## src/rtl/dnn_pkg.sv

```systemverilog
//------------------------------------------------------------------------------
// Module : dnn_pkg
// Brief  : Shared widths and sequencer state encoding for the DNN output path.
// Rev    : 1.0 - initial release
//------------------------------------------------------------------------------
`default_nettype none

package dnn_pkg;

    localparam int DNN_DATA_W = 16;
    localparam int DNN_ADDR_W = 2;
    localparam int DNN_N_OUT  = 3;

    typedef enum logic [1:0] {
        ST_IDLE    = 2'd0,
        ST_COLLECT = 2'd1,
        ST_DONE    = 2'd2
    } seq_state_t;

endpackage

`default_nettype wire

```

## src/rtl/output_seq_ctrl_argmax_tracker.sv

```systemverilog
//------------------------------------------------------------------------------
// Module : argmax_tracker
// Brief  : Running signed maximum and its index; ties keep the earliest index.
// Rev    : 1.0 - initial release
//------------------------------------------------------------------------------
`default_nettype none

module argmax_tracker
    import dnn_pkg::*;
#(
    parameter int DATA_W = DNN_DATA_W,
    parameter int ADDR_W = DNN_ADDR_W
) (
    input  logic              clk,
    input  logic              rst,
    input  logic              clear,
    input  logic              valid,
    input  logic [DATA_W-1:0] data,
    input  logic [ADDR_W-1:0] index,
    output logic [DATA_W-1:0] best_val,
    output logic [ADDR_W-1:0] best_idx
);

    logic              r_has_best;
    logic [DATA_W-1:0] r_best_val;
    logic [ADDR_W-1:0] r_best_idx;
    logic              w_take;

    // Strictly-greater replacement keeps the lowest index on ties.
    assign w_take = valid && (!r_has_best || ($signed(data) > $signed(r_best_val)));

    always_ff @(posedge clk) begin
        if (rst || clear) begin
            r_has_best <= 1'b0;
            r_best_val <= '0;
            r_best_idx <= '0;
        end else if (w_take) begin
            r_has_best <= 1'b1;
            r_best_val <= data;
            r_best_idx <= index;
        end
    end

    assign best_val = r_best_val;
    assign best_idx = r_best_idx;

endmodule

`default_nettype wire

```

## src/rtl/output_seq_ctrl.sv

```systemverilog
//------------------------------------------------------------------------------
// Module : output_seq_ctrl
// Brief  : Writes one frame of neuron results into the output bank and
//          publishes the argmax class on a one-cycle done pulse.
// Rev    : 1.0 - initial release
//------------------------------------------------------------------------------
`default_nettype none

module output_seq_ctrl
    import dnn_pkg::*;
#(
    parameter int DATA_W = DNN_DATA_W,
    parameter int N_OUT  = DNN_N_OUT,
    parameter int ADDR_W = DNN_ADDR_W
) (
    input  logic              clk,
    input  logic              rst,
    input  logic              start,
    input  logic [DATA_W-1:0] in_data,
    input  logic              in_valid,
    output logic              in_ready,
    output logic [DATA_W-1:0] wr_data,
    output logic [ADDR_W-1:0] wr_addr,
    output logic              wr_en,
    output logic              busy,
    output logic              done,
    output logic [ADDR_W-1:0] class_idx,
    output logic [DATA_W-1:0] class_val
);

    localparam logic [ADDR_W-1:0] c_LAST_IDX = ADDR_W'(N_OUT - 1);

    seq_state_t        r_state;
    seq_state_t        w_next_state;
    logic [ADDR_W-1:0] r_count;
    logic [DATA_W-1:0] r_wr_data;
    logic [ADDR_W-1:0] r_wr_addr;
    logic              r_wr_en;
    logic              r_done;
    logic [ADDR_W-1:0] r_class_idx;
    logic [DATA_W-1:0] r_class_val;
    logic              w_in_ready;
    logic              w_busy;
    logic              w_start_frame;
    logic              w_hs;
    logic [DATA_W-1:0] w_best_val;
    logic [ADDR_W-1:0] w_best_idx;

    always_comb begin
        w_next_state  = r_state;
        w_in_ready    = 1'b0;
        w_busy        = 1'b0;
        w_start_frame = 1'b0;
        case (r_state)
            ST_IDLE: begin
                // A start coinciding with the done pulse belongs to the old frame.
                if (start && !r_done) begin
                    w_next_state  = ST_COLLECT;
                    w_start_frame = 1'b1;
                end
            end
            ST_COLLECT: begin
                w_in_ready = 1'b1;
                w_busy     = 1'b1;
                if (in_valid && (r_count == c_LAST_IDX)) begin
                    w_next_state = ST_DONE;
                end
            end
            ST_DONE: begin
                w_busy       = 1'b1;
                w_next_state = ST_IDLE;
            end
            default: begin
                w_next_state = ST_IDLE;
            end
        endcase
    end

    assign w_hs = in_valid && w_in_ready;

    always_ff @(posedge clk) begin
        if (rst) begin
            r_state     <= ST_IDLE;
            r_count     <= '0;
            r_wr_data   <= '0;
            r_wr_addr   <= '0;
            r_wr_en     <= 1'b0;
            r_done      <= 1'b0;
            r_class_idx <= '0;
            r_class_val <= '0;
        end else begin
            r_state <= w_next_state;
            r_wr_en <= w_hs;
            r_done  <= (r_state == ST_DONE);
            if (w_start_frame) begin
                r_count <= '0;
            end else if (w_hs) begin
                r_wr_data <= in_data;
                r_wr_addr <= r_count;
                // Saturate so the address can never step past the last slot.
                if (r_count != c_LAST_IDX) begin
                    r_count <= r_count + ADDR_W'(1);
                end
            end
            if (r_state == ST_DONE) begin
                r_class_idx <= w_best_idx;
                r_class_val <= w_best_val;
            end
        end
    end

    argmax_tracker #(
        .DATA_W (DATA_W),
        .ADDR_W (ADDR_W)
    ) u_argmax (
        .clk      (clk),
        .rst      (rst),
        .clear    (w_start_frame),
        .valid    (w_hs),
        .data     (in_data),
        .index    (r_count),
        .best_val (w_best_val),
        .best_idx (w_best_idx)
    );

    assign in_ready  = w_in_ready;
    assign busy      = w_busy;
    assign wr_data   = r_wr_data;
    assign wr_addr   = r_wr_addr;
    assign wr_en     = r_wr_en;
    assign done      = r_done;
    assign class_idx = r_class_idx;
    assign class_val = r_class_val;

endmodule

`default_nettype wire

```

## config.mk

```make
export PLATFORM = asap7
export DESIGN_NAME = output_seq_ctrl
export DESIGN_NICKNAME = d
export VERILOG_FILES = /design/src/rtl/dnn_pkg.sv /design/src/rtl/output_seq_ctrl_argmax_tracker.sv /design/src/rtl/output_seq_ctrl.sv
export SDC_FILE = /design/constraint.sdc
export NUM_CORES = 1
export LEC_CHECK = 0
export ABC_AREA = 1
export BUFFER_PORTS_ARGS = -buffer_cell BUFx3_ASAP7_75t_R
export CAP_MARGIN = 40
export CORE_UTILIZATION = 30
export CORNER = BC
export DETAILED_ROUTE_END_ITERATION = 10
export SKIP_LAST_GASP = 1
export SLEW_MARGIN = 20
export SYNTH_ARGS = -nofsm -noshare
export SYNTH_HDL_FRONTEND = slang
export SYNTH_SLANG_ARGS = --single-unit
```

## constraint.sdc

```tcl
# times in ps, capacitances in fF
create_clock -name clk -period 205 [get_ports clk]
set_input_delay 20.5 -clock clk [delete_from_list [all_inputs] [get_ports clk]]
set_output_delay 20.5 -clock clk [all_outputs]
set_load 3 [all_outputs]
```

### After elaboration in Yosys (flattened, before gate mapping)

Index checks and enable logic that the tools add are counted.

| storage, ports and cells | value |
|---|---|
| bits in registers | 61 |
| bits of input ports | 20 |
| output and inout port bits | 40 |
| word-level logic and storage cells | 41 |

| cells by class | value |
|---|---|
| $add $sub $neg | 1 |
| magnitude comparators | 1 |
| equal/unequal tests | 6 |
| muxes and demuxes | 7 |
| bitwise gates (word level) | 1 |
| reduce and logical (&&, ||, !) cells | 14 |

Operators with widths:

| cell | number |
|---|---|
| > comparator 16 bit | 1 |
| inequality test 2 bit (second input constant) | 3 |
| AND reduction 2 bit | 3 |
| == test 2 bit (second input constant) | 2 |
| logical AND 1 bit | 4 |
| 2-to-1 mux 1 bit | 4 |
| 2-to-1 mux 2 bit | 2 |
| one-hot mux 2 bit (2 select lines) | 1 |
| OR reduction 2 bit | 2 |
| adder 2 x 1 -> 2 bit (second input constant) | 1 |
| == test 2 x 1 -> 1 bit (second input constant) | 1 |
| zero test 1 bit | 2 |
| zero test 2 bit | 1 |
| logical OR 1 bit | 2 |
| NOT 1 bit | 1 |

### Longest topological paths before layout

Gate-level depths: netlist of the first run.

| depth | value |
|---|---|
| depth after elaboration | 6 |
| gate-level depth with buffers | 12 |
| gate-level depth less buffers | 10 |

### By module

Synthesis of the first run repeated with hierarchy kept, for this count alone.

| second synthesis, totals | value |
|---|---|
| cells, all modules | 407 |
| area, all modules | 51.657 sq um |

Modules (own cells, without submodules):

| module | times used | cells each | area each (sq um) | sequential area each (sq um) |
|---|---|---|---|---|
| output_seq_ctrl | 1 | 195 | 26.142 | 12.247 |
| argmax_tracker | 1 | 212 | 25.515 | 5.540 |

### Least setup slack after synthesis of the first run

No wires, ideal clock.

| path | value |
|---|---|
| kind | register to register |
| from | register u_argmax.r_best_val[5], in the netlist u_argmax.best_val[5] |
| to | register u_argmax.r_best_val[1], in the netlist u_argmax.best_val[1] |
| setup time | 15.3 ps |
| arrival | 203.2 ps |
| required time | 189.7 ps |
| slack | -13.5 ps |
| stages on the path, launching flop included | 11 |
| period minus slack after synthesis | 218.5 ps |
| cell sequence | DFFHQNx1 > XNOR2x2 > NOR2x2 > NAND2x1 > NOR2x1 > OAI21x1 > NAND2x1 > AOI21x1 > BUFx6f > OAI21x1 > AOI21x1 |

| between the ends | value |
|---|---|
| word-level cells in the longest chain between the ends | 3 |

Ends and longest elaborated chain:

| element | RTL line | text |
|---|---|---|
| start: declaration | output_seq_ctrl_argmax_tracker.sv:25 | `logic [DATA_W-1:0] r_best_val;` |
| start signal: assignment | output_seq_ctrl_argmax_tracker.sv:39 | `r_best_val <= data;` |
| > comparator 16 bit | output_seq_ctrl_argmax_tracker.sv:30 | `assign w_take = valid && (!r_has_best \|\| ($signed(data) > $signed(r_best_val)));` |
| logical OR 1 bit | output_seq_ctrl_argmax_tracker.sv:30 |  |
| logical AND 1 bit | output_seq_ctrl_argmax_tracker.sv:30 |  |

Every way passes these cells.
A chain may end at the register's enable or synchronous reset.

### Worst setup path after layout of the first run

| path | value |
|---|---|
| from | register u_argmax.r_best_val[14], in the netlist u_argmax.best_val[14] |
| to | register u_argmax.r_best_val[2], in the netlist u_argmax.best_val[2] |

The elaborated chain is that of the path after synthesis.

==> impl_metrics.env, run 1 <==
export IMPL_p_int_mw=0.738
export IMPL_syn_cell_area_um2=48.8
export IMPL_initial_core_util=0.310
export IMPL_grt_pass1_vias=3192
export IMPL_multi_input_area_um2=25.6
export IMPL_wl_m4_um=68
export IMPL_syn_num_nets=410
export IMPL_finalMaxSlewViolations=0
export IMPL_clock_power_share=0.316
export IMPL_synthToLayoutAreaGrowth_pct=23.8
export IMPL_rows=46
export IMPL_ys_flop_type="DFFHQNx1"
export IMPL_crit_path_top_delay_cell="DFFHQNx2"
export IMPL_vias=3367
export IMPL_seq_area_frac_synth=0.365
export IMPL_synth_commonest_cells="73 x INVx1, 61 x DFFHQNx1, 58 x NAND2x1"
export IMPL_grt_overflow_total=0
export IMPL_path_buf_inv=2
export IMPL_firstDrtPassIters=3
export IMPL_ctsLongestPathBuffers=2
export IMPL_die_h_um=14.8
export IMPL_clock_skew_ps=2.67
export IMPL_final_util=0.383
export IMPL_drc=0
export IMPL_fmax_ghz=5.02
export IMPL_wl_m2_um=414
export IMPL_cp_required_ps=241
export IMPL_place_congestion=0.531
export IMPL_nFillCells=819
export IMPL_ant_nets=0
export IMPL_rr_endpoint="u_argmax.best_val[2]"
export IMPL_combPwrFrac=0.214
export IMPL_setup_viol=0
export IMPL_hold_viol_final=0
export IMPL_first_iter_violations=50
export IMPL_avgSynthCellArea_um2=0.125
export IMPL_critPathLaunchType="flip-flop"
export IMPL_ir_worst_vdd_v=0.00405
export IMPL_p_leak_nw=42.2
export IMPL_drive_gt1_frac=0.436
export IMPL_min_path_cells=4
export IMPL_hold_end="done"
export IMPL_regArea_um2=17.9
export IMPL_rsz0062_at_grt="yes"
export IMPL_path_common_cell="AOI21x1"
export IMPL_wl_m3_um=436
export IMPL_die_area_um2=218
export IMPL_synthTopCellsByArea="DFFHQNx1 36%, NAND2x1 10%, OA211x2 8.1%"
export IMPL_min_period_ps=199
export IMPL_htreeDepth=3
export IMPL_cts_root_buf="BUFx4"
export IMPL_tritoncts="done"
export IMPL_power_frac_seq=0.470
export IMPL_wl_per_cell_um=1.66
export IMPL_fin_nets=506
export IMPL_insertion_delay_ps=46
export IMPL_r2r_start="u_argmax.best_val[14]"
export IMPL_period_share=0.971
export IMPL_tightest_slew_ps=61.6
export IMPL_crit_family="compound AO/OA/AOI/OAI gates"
export IMPL_cts_sinks=61
export IMPL_track_usage=0.0567
export IMPL_whs_ps=5.43
export IMPL_core_area_um2=158
export IMPL_postPlaceCellArea_um2=57.3
export IMPL_clkTransAtPathRegs_ps=15
export IMPL_die_w_um=14.8
export IMPL_ys_seq_elements=61
export IMPL_drv_cap=0
export IMPL_path_cells="XNOR2x2 -> NOR2x1 -> NAND2x2 -> NOR2x2 -> AOI21x1 -> OAI21x1 -> AOI21x1 -> BUFx6f -> INVx3 -> AOI21x1"
export IMPL_cp_max_fo=7
export IMPL_grt_max_degree=39
export IMPL_place_inst=550
export IMPL_synth_warnings=1
export IMPL_switching_share=0.278
export IMPL_synth_cells=390
export IMPL_ios=60
export IMPL_grt_pass1_wl_um=1520
export IMPL_rr_worst_depth=10
export IMPL_cts_inserted_buffers=9
export IMPL_rrSetupSlack_ps=6
export IMPL_slew_headroom=0.808
export IMPL_critPathArrivalTime_ps=235
export IMPL_worstHoldStart="rst"
export IMPL_p_switching_mw=0.284
export IMPL_cpPeakStageDelay_ps=49
export IMPL_hold_path_class="in -> reg"
export IMPL_critPathKind="reg -> reg"
export IMPL_io_buffers=59
export IMPL_async_flop_share=0
export IMPL_status="completed"
export IMPL_endpoint_kind="flip-flop"
export IMPL_drt_total_wl_um=964
export IMPL_finalPower_mw=1.02
export IMPL_synth_distinct_cells=27
export IMPL_power_density_nw_per_um2=16900
export IMPL_stdcell_area_um2=60.4
export IMPL_diodes=0
export IMPL_yosysTopAreaCellShare=0.365
export IMPL_dp_hpwl_um=728
export IMPL_final_cells=581
export IMPL_viasPerCell=5.80
export IMPL_yosys_cell_count_top_type="INVx1"
export IMPL_yosysTopAreaCell="DFFHQNx1"
## worst max-delay path by stage
stage	cells after the start	start	slack [ps]	endpoint
2_1_floorplan	10	u_argmax.best_val[5]	-9	u_argmax.best_val[1]
3_3_place_gp	10	u_argmax.best_val[1]	3	u_argmax.best_val[8]
3_5_place_dp	9	u_argmax.best_val[11]	3	u_argmax.best_val[7]
4_1_cts	11	u_argmax.best_val[1]	1	u_argmax.best_idx[0]
5_1_grt	11	u_argmax.best_val[12]	-0.2	u_argmax.best_val[14]
6_report	10	u_argmax.best_val[14]	6	u_argmax.best_val[2]
## cell families after synthesis
family,synth area share
AND/OR/NAND/NOR,0.210
AO/OA/AOI/OAI,0.233
buffers and inverters,0.112
flip-flops,0.365
XOR/XNOR,0.0795
## layout by cell type (no fill, tap or decap)
cell type / count
AND2x2: 6
AND3x1: 5
AO21x1: 3
AOI211x1: 1
AOI21x1: 29
BUFx12: 1
BUFx2: 8
BUFx3: 92
BUFx4: 9
BUFx4f: 1
BUFx6f: 6
DFFHQNx1: 54
DFFHQNx2: 7
INVx1: 73
INVx3: 2
INVx4: 1
NAND2x1: 58
NAND2x2: 2
NOR2x1: 22
NOR2x2: 5
NOR3x1: 1
OA211x2: 34
OA21x2: 4
OAI21x1: 26
OAI22x1: 1
OR2x2: 13
OR4x1: 1
XNOR2x1: 2
XNOR2x2: 10
XOR2x2: 12
## metal layers
metal  GRT usage  vias up  part of all wire
M4        0.0224       42             0.071
M6             0        0                 0
M1             -     1409                 -
M3         0.101      124              0.45
M5        0.0253        0             0.046
M2         0.130     1792              0.43
M7             0        -                 0
## per-stage QoR
stage	TNS, ps	worst slack [ps]
2_1_floorplan	-103	-9.23
3_5_place_dp	0	2.94
6_report	0	5.85
5_1_grt	-0.343	-0.189
4_1_cts	0	1.33
3_3_place_gp	0	3.11
## sequential cells by signal, indices dropped and copies added, names as in the netlist, 2 cells and up
signal             cells
r_count                2
wr_data               16
u_argmax.best_val     16
r_state                2
class_idx              2
wr_addr                2
class_val             16
u_argmax.best_idx      2
## power groups by stage
| stage | registers (mW) | logic [mW] | clock network (mW) |
|---|---|---|---|
| after floorplan | 0.496 | 0.157 | 0 |
| after global placement | 0.495 | 0.207 | 0 |
| after detailed placement | 0.495 | 0.208 | 0 |
| after CTS | 0.480 | 0.211 | 0.330 |
| after global routing | 0.480 | 0.230 | 0.345 |
| final | 0.480 | 0.219 | 0.323 |
## what timing repair did
action | 4_1_cts | 5_1_grt
setup endpoints to repair | 0 | 18
hold buffers | 6 | 0
setup buffers | 0 | 10
endpoints found under the hold margin | 5 | 0
resized for setup | 0 | 4
## area by class of cell
| class | instances | area share |
|---|---|---|
| multi-input cells | 235 | 0.424 |
| flip-flops and latches | 61 | 0.296 |
| repair buffers | 104 | 0.155 |
| inverters | 74 | 0.0543 |
| well taps | 92 | 0.0444 |
| clock buffers | 13 | 0.0234 |
| clock inverters | 1 | 0.00121 |
| repair inverters | 1 | 0.00121 |
## worst reg2reg max path, stage by stage (launching register included)
cell and delay [ps]:
DFFHQNx2 49, XNOR2x2 25, NOR2x1 11, NAND2x2 14, NOR2x2 12, AOI21x1 14, OAI21x1 12, AOI21x1 13
BUFx6f 18, INVx3 12, AOI21x1 11
Note: power is estimated with default switching activity, not from simulation.
==> run 2: changes to the inputs <==
--- a/config.mk
+++ b/config.mk
@@ -15,4 +15,6 @@
 export SLEW_MARGIN = 20
 export SYNTH_ARGS = -nofsm -noshare
 export SYNTH_HDL_FRONTEND = slang
+export SYNTH_HIERARCHICAL = 1
+export SYNTH_MINIMUM_KEEP_SIZE = 0
 export SYNTH_SLANG_ARGS = --single-unit
==> impl_metrics.env, run 2 <==
export IMPL_status="finished with violations"
export IMPL_violations="negative setup slack"
export IMPL_hold_viol_final=0
export IMPL_clkTransAtPathRegs_ps=15
export IMPL_synth_cells=407
export IMPL_initial_core_util=0.305
export IMPL_htreeDepth=3
export IMPL_drt_total_wl_um=1010
export IMPL_synth_warnings=33
export IMPL_rr_worst_depth=10
export IMPL_min_period_ps=205
export IMPL_dp_slack_ps=1.35
export IMPL_layout_common_cells="72 x BUFx3, 70 x INVx1, 57 x DFFHQNx1"
export IMPL_fin_nets=517
export IMPL_syn_num_nets=427
export IMPL_async_flop_share=0
export IMPL_slew_headroom=0.778
export IMPL_ctsLongestPathBuffers=2
export IMPL_drv_cap=0
export IMPL_synth_commonest_cells="71 x INVx1, 61 x DFFHQNx1, 46 x AOI21x1"
export IMPL_critPathKind="reg -> reg"
export IMPL_clock_skew_ps=3.09
export IMPL_drive_gt1_frac=0.420
export IMPL_grt_overflow_total=0
export IMPL_yosysTopAreaCellShare=0.344
export IMPL_power_density_nw_per_um2=16600
export IMPL_ios=60
export IMPL_core_area_um2=169
export IMPL_drc=0
export IMPL_dp_hpwl_um=789
export IMPL_ir_worst_vdd_v=0.00437
export IMPL_yosys_cell_count_top_type="INVx1"
export IMPL_ant_nets=0
export IMPL_insertion_delay_ps=47
export IMPL_final_common_cell="BUFx3"
export IMPL_ys_seq_elements=61
export IMPL_grt_pass1_wl_um=1620
export IMPL_path_cells="XNOR2x2 -> NOR2x2 -> NAND2x2 -> NOR2x2 -> AOI21x1 -> OAI21x1 -> AOI21x1 -> BUFx6f -> NAND2x1 -> AOI21x1"
export IMPL_avgSynthCellArea_um2=0.127
export IMPL_cp_max_fo=9
export IMPL_rsz0062_at_grt="yes"
export IMPL_vias=3432
export IMPL_fin_ws_ps=-0.156
export IMPL_final_util=0.370
export IMPL_first_iter_violations=33
export IMPL_place_congestion=0.569
export IMPL_place_inst=560
export IMPL_finalPower_mw=1.04
export IMPL_min_path_cells=4
export IMPL_synthToLayoutAreaGrowth_pct=21.3
export IMPL_critPathLaunchType="flip-flop"
export IMPL_cpPeakStageDelay_ps=50
export IMPL_seq_area_frac_synth=0.344
export IMPL_viasPerCell=5.74
export IMPL_final_cells=598
export IMPL_fmax_ghz=4.87
export IMPL_ys_flop_type="DFFHQNx1"
export IMPL_hold_path_class="in -> reg"
export IMPL_firstDrtPassIters=3
export IMPL_synthTopCellsByArea="DFFHQNx1 34%, AOI21x1 10%, OAI21x1 10%"
export IMPL_critPathArrivalTime_ps=240
export IMPL_endpoint_kind="flip-flop"
export IMPL_period_share=1.00
export IMPL_grt_pass1_vias=3307
export IMPL_die_w_um=15.1
export IMPL_path_common_cell="AOI21x1"
export IMPL_yosysTopAreaCell="DFFHQNx1"
export IMPL_grt_max_degree=26
export IMPL_fin_tns_setup_ps=-0.156
export IMPL_finalMaxSlewViolations=0
export IMPL_rows=48
export IMPL_cts_sinks=61
export IMPL_io_buffers=59
export IMPL_syn_cell_area_um2=51.7
export IMPL_wl_per_cell_um=1.69
export IMPL_setup_viol=1
export IMPL_diodes=0
export IMPL_synth_distinct_cells=26
export IMPL_cts_inserted_buffers=9
export IMPL_nFillCells=825
export IMPL_tightest_slew_ps=71.0
export IMPL_p_leak_nw=42.1
export IMPL_track_usage=0.0573
export IMPL_crit_path_top_delay_cell="DFFHQNx1"
export IMPL_cp_required_ps=240
export IMPL_die_area_um2=229
export IMPL_die_h_um=15.1
export IMPL_cts_root_buf="BUFx4"
export IMPL_tritoncts="done"
==> run 2: cell count changes in the layout (fill, tap and decap cells not counted), sizes merged, moves of 10 or more <==
| cell | before | now |
|---|---|---|
| OAI21 | 26 | 45 |
| NAND2 | 60 | 50 |
| OA21 | 4 | 39 |
| OA211 | 34 | 0 |
| AOI21 | 29 | 46 |
==> run 2: power breakdown <==
part,switching [mW],total (mW),internal [mW]
registers,0.0120,0.478,0.466
clock network,0.168,0.356,0.188
logic,0.117,0.203,0.0868
==> run 2: logic make-up (layout without fill, tap and decap cells) <==
kind of cell | after synthesis | after routing | synth area share
and+or+nand+nor | 96 | 97 | 0.178
DFF | 61 | 61 | 0.344
buffers and inverters | 92 | 186 | 0.109
adders and majority gates | 1 | 1 | 0.00254
AOI/OAI and AO/OA | 132 | 132 | 0.289
xor gates and xnor gates | 25 | 25 | 0.0779
==> run 2: layout make-up <==
class,instances,area (um2),area share
Inverter,75,3.40,0.0542
Tap cell,96,2.80,0.0447
Multi-Input combinational cell,255,28.5,0.455
Clock buffer,14,1.62,0.0258
Timing Repair Buffer,95,8.34,0.133
Clock inverter,2,0.146,0.00233
Sequential cell,61,17.8,0.285
==> run 2: worst max-delay path, delay by kind of cell, from the launching register on <==
kind	cells	cell delay [ps]
xor+xnor	1	27
simple gates	4	42
flops	1	50
compound gates	4	51
buf+inv	1	20
==> run 2: per-stage QoR <==
stage               hold WS, ps  area, um2
finish                     3.47       62.7
global route               1.00       62.7
CTS                        1.01       62.4
detailed placement         34.8       59.2
global placement           35.2       59.2
floorplan                  21.7       51.8
==> run 2: repair_timing <==
action | 4_1_cts | 5_1_grt
pin swaps | 0 | 0
hold buffers | 18 | 0
hold endpoints to repair | 35 | 0
gates cloned | 1 | 0
resized for setup | 0 | 3
setup buffers | 0 | 3
setup endpoints to repair | 1 | 19
==> run 2: path summary, 6_finish.rpt <==
check | start | endpoint | slack, ps
setup / recovery | u_argmax/best_val[10] | u_argmax/best_val[14] | -0.2
hold / removal | in_data[11] | u_argmax/best_val[11] | 3
setup reg to reg | u_argmax/best_val[10] | u_argmax/best_val[14] | -0.2
hold reg to reg | wr_data[5] | wr_data[5] | 36
==> run 2: routing by layer <==
| layer | up-vias | share of wire | GRT usage | routed length, um |
|---|---|---|---|---|
| M1 | 1447 | - | - | - |
| M2 | 1799 | 0.44 | 0.131 | 450 |
| M3 | 140 | 0.45 | 0.103 | 451 |
| M4 | 46 | 0.062 | 0.0191 | 63 |
| M5 | 0 | 0.046 | 0.0276 | 47 |
| M6 | 0 | 0 | 0 | 0 |
| M7 | - | 0 | 0 | 0 |
==> run 3: changes to the inputs <==
==> constraint.sdc (replaced) <==
# times in ps, capacitances in fF
create_clock -name clk -period 205 [get_ports clk]
set_input_delay 20.5 -clock clk [delete_from_list [all_inputs] [get_ports clk]]
set_output_delay 20.5 -clock clk [all_outputs]
set_load 1 [all_outputs]
==> impl_metrics.env, run 3 (synthesis results as in run 2) <==
export IMPL_place_congestion=0.569
export IMPL_setup_viol=1
export IMPL_hold_path_class="in -> reg"
export IMPL_drc=0
export IMPL_cts_root_buf="BUFx4"
export IMPL_whs_ps=3.39
export IMPL_fin_tns_setup_ps=-0.214
export IMPL_track_usage=0.0573
export IMPL_ios=60
export IMPL_ant_nets=0
export IMPL_die_h_um=15.1
export IMPL_power_density_nw_per_um2=16500
export IMPL_drt_total_wl_um=1010
export IMPL_core_area_um2=169
export IMPL_nFillCells=822
export IMPL_dp_hpwl_um=789
export IMPL_status="finished with violations"
export IMPL_worstHoldStart="in_data[11]"
export IMPL_tritoncts="done"
export IMPL_switching_share=0.281
export IMPL_period_share=1.00
export IMPL_grt_pass1_vias=3307
export IMPL_rrSetupSlack_ps=-0.2
export IMPL_insertion_delay_ps=47
export IMPL_synthToLayoutAreaGrowth_pct=21.1
export IMPL_wl_m4_um=60
export IMPL_final_common_cell="BUFx3"
export IMPL_io_buffers=59
export IMPL_cts_inserted_buffers=9
export IMPL_critPathKind="reg -> reg"
export IMPL_violations="negative setup slack"
export IMPL_diodes=0
export IMPL_ir_worst_vdd_v=0.00437
export IMPL_drive_gt1_frac=0.419
export IMPL_clkTransAtPathRegs_ps=15
export IMPL_dp_slack_ps=1.35
export IMPL_cp_max_fo=9
export IMPL_first_iter_violations=41
export IMPL_hold_viol_final=0
export IMPL_viasPerCell=5.73
export IMPL_cts_sinks=61
export IMPL_endpoint_kind="flip-flop"
export IMPL_finalMaxSlewViolations=0
export IMPL_clock_skew_ps=3.11
export IMPL_p_leak_nw=42.0
export IMPL_critPathLaunchType="flip-flop"
export IMPL_r2r_start="u_argmax/best_val[10]"
export IMPL_combPwrFrac=0.189
export IMPL_layout_common_cells="71 x BUFx3, 70 x INVx1, 57 x DFFHQNx1"
export IMPL_grt_overflow_total=0
export IMPL_wl_per_cell_um=1.70
export IMPL_slew_headroom=0.785
export IMPL_fin_ws_ps=-0.214
export IMPL_die_area_um2=229
export IMPL_fin_nets=516
export IMPL_finalPower_mw=1.03
export IMPL_die_w_um=15.1
export IMPL_ctsLongestPathBuffers=2
export IMPL_firstDrtPassIters=2
export IMPL_p_int_mw=0.740
export IMPL_grt_max_degree=26
export IMPL_p_switching_mw=0.289
export IMPL_vias=3418
export IMPL_rsz0062_at_grt="yes"
export IMPL_min_period_ps=205
export IMPL_clock_power_share=0.346
export IMPL_drv_cap=0
export IMPL_initial_core_util=0.305
export IMPL_grt_pass1_wl_um=1620
export IMPL_critPathArrivalTime_ps=240
export IMPL_wl_m3_um=450
export IMPL_fmax_ghz=4.87
export IMPL_hold_end="u_argmax/best_val[11]"
export IMPL_htreeDepth=3
export IMPL_cp_required_ps=240
export IMPL_wl_m2_um=454
export IMPL_rr_endpoint="u_argmax/best_val[14]"
export IMPL_rr_worst_depth=10
export IMPL_rows=48
export IMPL_tightest_slew_ps=68.6
export IMPL_power_frac_seq=0.465
export IMPL_min_path_cells=4
run 3: changes by cell type in the layout (fill, tap and decap cells not counted), sizes merged:
| cell | delta |
|---|---|
| BUF | -1 |
run 3: metrics by stage:
stage	cells	util	cell area [um2]
after floorplan	407	-	51.8
after global placement	560	0.350	59.2
after detailed placement	560	0.350	59.2
after CTS	595	0.368	62.4
after global routing	597	0.369	62.6
final	597	0.369	62.6
run 3: area by class of cell:
cell class,count,area [um2],share of cell area
clock buffer,14,1.62,0.0259
inverter,75,3.40,0.0543
timing repair buffer,94,8.25,0.132
sequential,61,17.8,0.285
multi-input combinational,255,28.5,0.456
tap,96,2.80,0.0447
clock inverter,2,0.146,0.00233
run 3: critical path: stages (launching register included):
cell and delay (ps):
DFFHQNx1 50, XNOR2x2 27, NOR2x2 11, NAND2x2 12
NOR2x2 11, AOI21x1 15, OAI21x1 12, AOI21x1 14
BUFx6f 20, NAND2x1 9, AOI21x1 10
run 3: routing by layer:
metal,vias up,global-route usage,share of wire
M1,1445,-,-
M3,137,0.103,0.44
M2,1790,0.131,0.45
M5,0,0.0276,0.046
M6,0,0,0
M4,46,0.0191,0.059
M7,-,0,0
run 3: power by group through the flow:
| stage | sequential, mW | clock [mW] | combinational (mW) |
|---|---|---|---|
| 3_5_place_dp | 0.494 | 0 | 0.188 |
| 6_report | 0.479 | 0.356 | 0.195 |
| 3_3_place_gp | 0.494 | 0 | 0.187 |
| 5_1_grt | 0.479 | 0.379 | 0.204 |
| 2_1_floorplan | 0.493 | 0 | 0.140 |
| 4_1_cts | 0.478 | 0.365 | 0.196 |
run 3: how the worst max path moves through the flow:
| stage | cells after the start | slack [ps] | end | start |
|---|---|---|---|---|
| floorplan | 10 | -20 | u_argmax/best_val[0] | u_argmax/best_val[12] |
| global placement | 10 | 3 | u_argmax/best_val[13] | u_argmax/best_val[10] |
| detailed placement | 10 | 1 | u_argmax/best_val[8] | u_argmax/best_val[9] |
| CTS | 10 | 0.8 | u_argmax/best_val[14] | u_argmax/best_val[12] |
| global route | 10 | -8 | u_argmax/best_val[13] | u_argmax/best_val[9] |
| finish | 10 | -0.2 | u_argmax/best_val[14] | u_argmax/best_val[10] |
run 3: what timing repair did:
action | in CTS | in global routing
hold buffers | 18 | 0
hold endpoints to repair | 35 | 0
setup buffers | 0 | 2
gates cloned | 1 | 0
setup endpoints to repair | 1 | 19
gates resized for setup | 0 | 3
